[config.mk]
export PLATFORM = asap7
export DESIGN_NAME = rc4_sched_flat
export DESIGN_NICKNAME = d
export VERILOG_FILES = /design/src/rtl/rc4_pkg.sv /design/src/rtl/rc4_sched_if.sv /design/src/rtl/rc4_sched.sv /design/src/flat_wrapper.sv
export SDC_FILE = /design/constraint.sdc
export NUM_CORES = 1
export LEC_CHECK = 0
export BUFFER_PORTS_ARGS = -buffer_cell BUFx3_ASAP7_75t_R
export CORE_UTILIZATION = 35
export CORNER = TC
export DETAILED_ROUTE_END_ITERATION = 10
export HOLD_SLACK_MARGIN = 2.0
export RECOVER_POWER = 100
export SYNTH_ARGS = -nofsm -noshare
export SYNTH_HDL_FRONTEND = slang
export SYNTH_SLANG_ARGS = --single-unit
[constraint.sdc]
# times in ps, capacitances in fF
create_clock -name clk -period 800 [get_ports clk]
set_clock_uncertainty 10 [all_clocks]
set_input_delay 160 -clock clk [delete_from_list [all_inputs] [get_ports clk]]
set_output_delay 160 -clock clk [all_outputs]
set_load 5 [all_outputs]
[src/rtl/rc4_pkg.sv]
// Shared types and constants for the RC4 key-schedule / keystream sequencer.
package rc4_pkg;

  localparam int SBOX_DEPTH = 256;
  localparam int SBOX_AW    = 8;

  typedef enum logic [3:0] {
    IDLE, INIT, K_RI, K_RJ, K_SW, P_RI, P_RJ, P_SW, P_RK, P_OUT
  } state_t;

endpackage

[src/rtl/rc4_sched_if.sv]
// Keystream valid/ready handshake between the sequencer and its consumer.
interface rc4_sched_if;
  logic [7:0] ks_data;
  logic       ks_valid;
  logic       ks_ready;

  modport master (output ks_data, ks_valid, input ks_ready);
  modport slave  (input ks_data, ks_valid, output ks_ready);
endinterface

[src/rtl/rc4_sched.sv]
// RC4 sequencer: initialises and key-schedules an external S-box RAM, then
// streams keystream bytes one swap per five cycles over a valid/ready port.
module rc4_sched
  import rc4_pkg::*;
#(
  parameter int SBOX_AW = 8
) (
  input  logic               clk,
  input  logic               rst_n,
  input  logic               start,
  input  logic               abort,
  input  logic [7:0]         key_len,
  output logic [7:0]         key_addr,
  input  logic [7:0]         key_data,
  output logic [SBOX_AW-1:0] raddr_1,
  input  logic [7:0]         rdata_1,
  output logic [SBOX_AW-1:0] waddr_2,
  output logic [7:0]         wdata_2,
  output logic               wen_2,
  output logic [SBOX_AW-1:0] addr_3,
  output logic [7:0]         wdata_3,
  output logic               wen_3,
  input  logic [7:0]         rdata_3,
  output logic               busy,
  output logic               key_ready,
  rc4_sched_if.master        ks
);

  state_t     state;
  logic [7:0] i, j, kidx, t, si, klen, ks_q;
  logic [7:0] j_new;

  // The RAM has one cycle of read latency, so the new j must reach addr_3
  // in the same cycle it is computed for S[j] to be ready at the swap.
  always_comb j_new = j + rdata_1 + ((state == K_RJ) ? key_data : 8'd0);

  always_comb begin
    raddr_1 = '0;
    waddr_2 = '0;
    wdata_2 = '0;
    wen_2   = 1'b0;
    addr_3  = '0;
    wdata_3 = '0;
    wen_3   = 1'b0;
    case (state)
      INIT: begin
        wen_2   = 1'b1;
        waddr_2 = i;
        wdata_2 = i;
      end
      K_RI:        raddr_1 = i;
      P_RI:        raddr_1 = i + 8'd1;
      K_RJ, P_RJ:  addr_3  = j_new;
      K_SW, P_SW: begin
        wen_2   = 1'b1;
        waddr_2 = i;
        wdata_2 = rdata_3;
        addr_3  = j;
        wdata_3 = si;
        wen_3   = (i != j);
      end
      // Holding t keeps rdata_1 (the output byte) stable while stalled.
      P_RK, P_OUT: raddr_1 = t;
      default: ;
    endcase
    if (abort) begin
      wen_2 = 1'b0;
      wen_3 = 1'b0;
    end
  end

  assign key_addr    = kidx;
  assign busy        = !(state inside {IDLE, P_OUT});
  assign ks.ks_valid = (state == P_OUT);
  assign ks.ks_data  = (state == P_OUT) ? rdata_1 : ks_q;

  always_ff @(posedge clk) begin
    if (!rst_n) begin
      state     <= IDLE;
      i         <= '0;
      j         <= '0;
      kidx      <= '0;
      t         <= '0;
      si        <= '0;
      klen      <= '0;
      ks_q      <= '0;
      key_ready <= 1'b0;
    end else if (abort) begin
      state     <= IDLE;
      key_ready <= 1'b0;
    end else begin
      case (state)
        IDLE: if (start) begin
          state <= INIT;
          i     <= '0;
          j     <= '0;
          kidx  <= '0;
          klen  <= key_len;
        end
        INIT: begin
          i <= i + 8'd1;
          if (i == 8'hFF) state <= K_RI;
        end
        K_RI: state <= K_RJ;
        K_RJ: begin
          si    <= rdata_1;
          j     <= j_new;
          state <= K_SW;
        end
        K_SW: begin
          // 8-bit compare makes key_len 0 wrap after 256 bytes.
          kidx <= (kidx + 8'd1 == klen) ? 8'd0 : kidx + 8'd1;
          i    <= i + 8'd1;
          if (i == 8'hFF) begin
            state     <= P_RI;
            j         <= '0;
            key_ready <= 1'b1;
          end else begin
            state <= K_RI;
          end
        end
        P_RI: begin
          i     <= i + 8'd1;
          state <= P_RJ;
        end
        P_RJ: begin
          si    <= rdata_1;
          j     <= j_new;
          state <= P_SW;
        end
        P_SW: begin
          t     <= si + rdata_3;
          state <= P_RK;
        end
        P_RK: state <= P_OUT;
        P_OUT: begin
          ks_q <= rdata_1;
          if (ks.ks_ready) state <= P_RI;
        end
        default: state <= IDLE;
      endcase
    end
  end

endmodule

[src/flat_wrapper.sv]
// flat-port wrapper written by rule: the top's interface ports become plain ports
module rc4_sched_flat import rc4_pkg::*;
#(
  parameter int SBOX_AW = 8
)
  (clk, rst_n, start, abort, key_len, key_addr, key_data, raddr_1, rdata_1, waddr_2, wdata_2, wen_2, addr_3, wdata_3, wen_3, rdata_3, busy, key_ready, ks_ks_data, ks_ks_valid, ks_ks_ready);
  rc4_sched_if ks_i ();
  input  logic clk;
  input  logic rst_n;
  input  logic start;
  input  logic abort;
  input  logic [7:0] key_len;
  output logic [7:0] key_addr;
  input  logic [7:0] key_data;
  output logic [SBOX_AW-1:0] raddr_1;
  input  logic [7:0] rdata_1;
  output logic [SBOX_AW-1:0] waddr_2;
  output logic [7:0] wdata_2;
  output logic wen_2;
  output logic [SBOX_AW-1:0] addr_3;
  output logic [7:0] wdata_3;
  output logic wen_3;
  input  logic [7:0] rdata_3;
  output logic busy;
  output logic key_ready;
  output wire logic [$bits(ks_i.ks_data)-1:0] ks_ks_data;
  output wire logic [$bits(ks_i.ks_valid)-1:0] ks_ks_valid;
  input wire logic [$bits(ks_i.ks_ready)-1:0] ks_ks_ready;
  assign ks_ks_data = ks_i.ks_data;
  assign ks_ks_valid = ks_i.ks_valid;
  assign ks_i.ks_ready = ks_ks_ready;
  rc4_sched #(.SBOX_AW(SBOX_AW)) u_core (.clk(clk), .rst_n(rst_n), .start(start), .abort(abort), .key_len(key_len), .key_addr(key_addr), .key_data(key_data), .raddr_1(raddr_1), .rdata_1(rdata_1), .waddr_2(waddr_2), .wdata_2(wdata_2), .wen_2(wen_2), .addr_3(addr_3), .wdata_3(wdata_3), .wen_3(wen_3), .rdata_3(rdata_3), .busy(busy), .key_ready(key_ready), .ks(ks_i));
endmodule
==> results.yml <==
outcome:
  status: "finished clean"
drt:
  drt_iter0_markers: 134
  drt_pre_antenna_iters: 4
  wl_per_cell_um: 2.25
  drt-total-wl_mm: 1.70
  drcViolationCount: 0
  via_per_inst: 7.34
  vias: 5538
  detail-route-antenna-nets: 0
die:
  die_h_um: 16.1
  die_w_um: 16.1
  top_level_ports: 98
  num_rows: 51
  dieArea_sq_um: 259
  core_sq_um: 193
  initial_core_util_pct: 35.9
setup_path:
  critPathTopFamily: "adder cells"
  ff2ff_setup_slack_ps: 271
  slowest_stage: "DFFHQNx1"
  rr_startpoint: "u_core.state[0]$_SDFFE_PP0P_"
  cp_max_fo: 11
  cp-start-kind: "flip-flop"
  critPathKind: "reg2out"
  arrival_ps: 598
  cpMostUsedCell: "FAx1"
  crit_buf_inv: 2
  reg2reg_to: "u_core.j[5]$_SDFFE_PN0P_"
  critPathCaptureType: "output pin"
  cp.required_ps: 630
  slowest_delay_ps: 87
  crit_chain: "INVx1, AND4x1, AND2x2, FAx1, FAx1, MAJx2, AO221x1, NAND2x1, XNOR2x2, OAI22x1, BUFx2"
  ff2ff_path_depth: 10
timing:
  worst_pin_slew_ps: 163
  maxSlewHeadroom_pct: 49.0
  min_period_ps: 768
  fmax_mhz: 1300
  rsz0062_at_grt: "false"
  finalHoldViolCount: 0
  fin_crit_sh_pct: 96.0
  fin_setup_tns_ps: 0
  setup_viol: 0
  slew_viol_final: 0
power:
  power.leakage_uw: 0.0783
  irDropWorstVdd_v: 0.000798
  p_per_area_mw_per_mm2: 2640
yosys:
  async_flop_share_pct: 0
  synth-seq-cells: 61
  synth-main-ff-cell: "DFFHQNx1"
  ys_warn_count: 1
  synth_area_per_cell_sq_um: 0.120
  ys_types: 33
  yosysSeqAreaShare_pct: 25.6
  syn_inst: 580
  netlist_area_sq_um: 69.5
  syn-num-nets: 628
  yosysTopAreaCell: "DFFHQNx1"
  synth.area.top_cells: "DFFHQNx1 (26%), XNOR2x2 (8.1%), NAND2x1 (7.6%), OA211x2 (6.2%), AND2x2 (5.4%)"
  synth_top_area_share_pct: 25.6
global_routing:
  grt_util_all_layers_pct: 7.95
  grt_pass1_vias: 5023
  grt_first_pass_wirelength_mm: 2.61
  grt_overflow: 0
  grt_max_degree: 57
layout:
  diodes: 0
  area_growth_pct: 13.8
  final_cell_area_sq_um: 79.1
  nNetsFinal: 696
  drive_above_1_share_pct: 45.1
clock_tree:
  insertion_delay_ps: 64
  cts-buffers-inserted: 9
  ctsHoldBuffers: 0
  cts_tree: "done"
  cts_max_level: 3
  clkTransAtPathRegs_ps: 23
  cts.sinks: 61
  cts.repair.resized: 0
  cts_setup_buffers: 0
  cts_buffer_depth: 2
  cts-root-buf: "BUFx4"
job:
  max_cap_viol_count: 0
place:
  gp_congestion: 0.581
  dpl_cell_area_sq_um: 77.8
  dpl.hpwl_mm: 1.29
  port_buffers: 97
hold_path:
  holdPathStages: 2
  holdCritPathClass: "reg2reg"
  min_to: "u_core.key_ready$_SDFFE_PP0P_"
  hp-start: "u_core.key_ready$_SDFFE_PP0P_"
worst max path at each step:
stage / slack [ps] / depth (start not counted) / end / from
floorplan: 163 / 13 / addr_3[7] / u_core.state[0]$_SDFFE_PP0P_
global placement: 109 / 12 / addr_3[7] / u_core.state[0]$_SDFFE_PP0P_
detailed placement: 94 / 12 / addr_3[7] / u_core.state[0]$_SDFFE_PP0P_
CTS: 18 / 12 / addr_3[7] / u_core.state[0]$_SDFFE_PP0P_
global route: 11 / 11 / addr_3[7] / u_core.state[0]$_SDFFE_PP0P_
finish: 32 / 11 / addr_3[7] / u_core.state[0]$_SDFFE_PP0P_
sequential cells by signal, indices dropped and copies added, names as in the netlist:
register / count
u_core.key_ready: 1
u_core.j: 8
u_core.i: 8
u_core.t: 8
u_core.klen: 8
u_core.ks_q: 8
u_core.si: 8
u_core.state: 4
u_core.key_addr: 8
cells in the mapped netlist, drive strengths merged, types with 3 or more instances:
library cell	n
OAI22	17
OR3	22
OA33	3
OA21	31
FA	11
AND2	43
OR2	13
OR4	6
AOI21	6
DFFHQN	61
OA211	37
NOR2	29
BUF	42
AND3	13
AO32	9
AO21	25
AOI211	4
NAND2	60
AND4	6
INV	65
XNOR2	35
OR5	4
OAI21	6
MAJ	7
XOR2	8
AND5	8
cells in the final DEF (no fill, tap or decap), types with 11 or more instances in the layout:
cell / n
BUFx3: 36
FAx1: 11
XNOR2x2: 35
AND2x2: 43
BUFx2: 63
OAI22x1: 17
DFFHQNx1: 61
INVx1: 65
NOR2x1: 29
OR3x1: 22
AND3x1: 13
NAND2x1: 60
OA21x2: 31
AO21x1: 25
OA211x2: 37
OR2x2: 13
worst reg2reg max path: stages (launching register included):
cell,delay [ps]
DFFHQNx1,87
INVx1,40
AND4x1,67
AND2x2,41
FAx1,80
FAx1,58
MAJx2,36
AO21x1,21
XNOR2x2,39
OAI22x1,13
AND2x2,26
area by class of cell:
type,instances,area (sq um)
tap,102,2.97
multi-input combinational,412,45.6
clock buffer,14,2.00
sequential,61,17.8
fill,986,114
clock inverter,1,0.0729
inverter,65,2.84
timing repair buffer,99,7.74
where the power goes:
| part | leakage, uW | total (uW) | internal [uW] | switching, uW |
|---|---|---|---|---|
| combinational | 0.0621 | 31.4 | 14.6 | 16.7 |
| clock | 0.00275 | 83.5 | 48.0 | 35.5 |
| sequential | 0.0134 | 93.9 | 91.6 | 2.25 |
cell families (layout without fill, tap and decap cells):
logic type / Yosys count / count (layout) / synth area share [%]
simple gates: 206 / 206 / 26.9
compound gates: 145 / 145 / 24.3
buf+inv: 107 / 179 / 8.71
flops: 61 / 61 / 25.6
xor+xnor: 43 / 43 / 9.93
fa+ha+maj: 18 / 18 / 4.55
per-stage QoR:
step / cells / worst slack, ps / utilization [%] / power (uW) / hold slack [ps]
3_5_place_dp: 738 / 93.7 / 40.2 / 129 / 61.7
5_1_grt: 754 / 11.1 / 40.9 / 215 / 65.9
4_1_cts: 753 / 18.1 / 41.3 / 210 / 61.8
2_1_floorplan: 580 / 163 / - / 121 / 66.0
3_3_place_gp: 738 / 109 / 40.2 / 129 / 62.1
6_report: 754 / 32.2 / 40.9 / 209 / 61.2
routing by layer:
metal | track usage [%] | routed length [um]
M7 | 0 | 0
M6 | 0 | 0
M5 | 3.16 | 69
M4 | 2.11 | 141
M3 | 15.3 | 808
M2 | 18.3 | 676
Note: power is estimated with default switching activity, not from simulation.
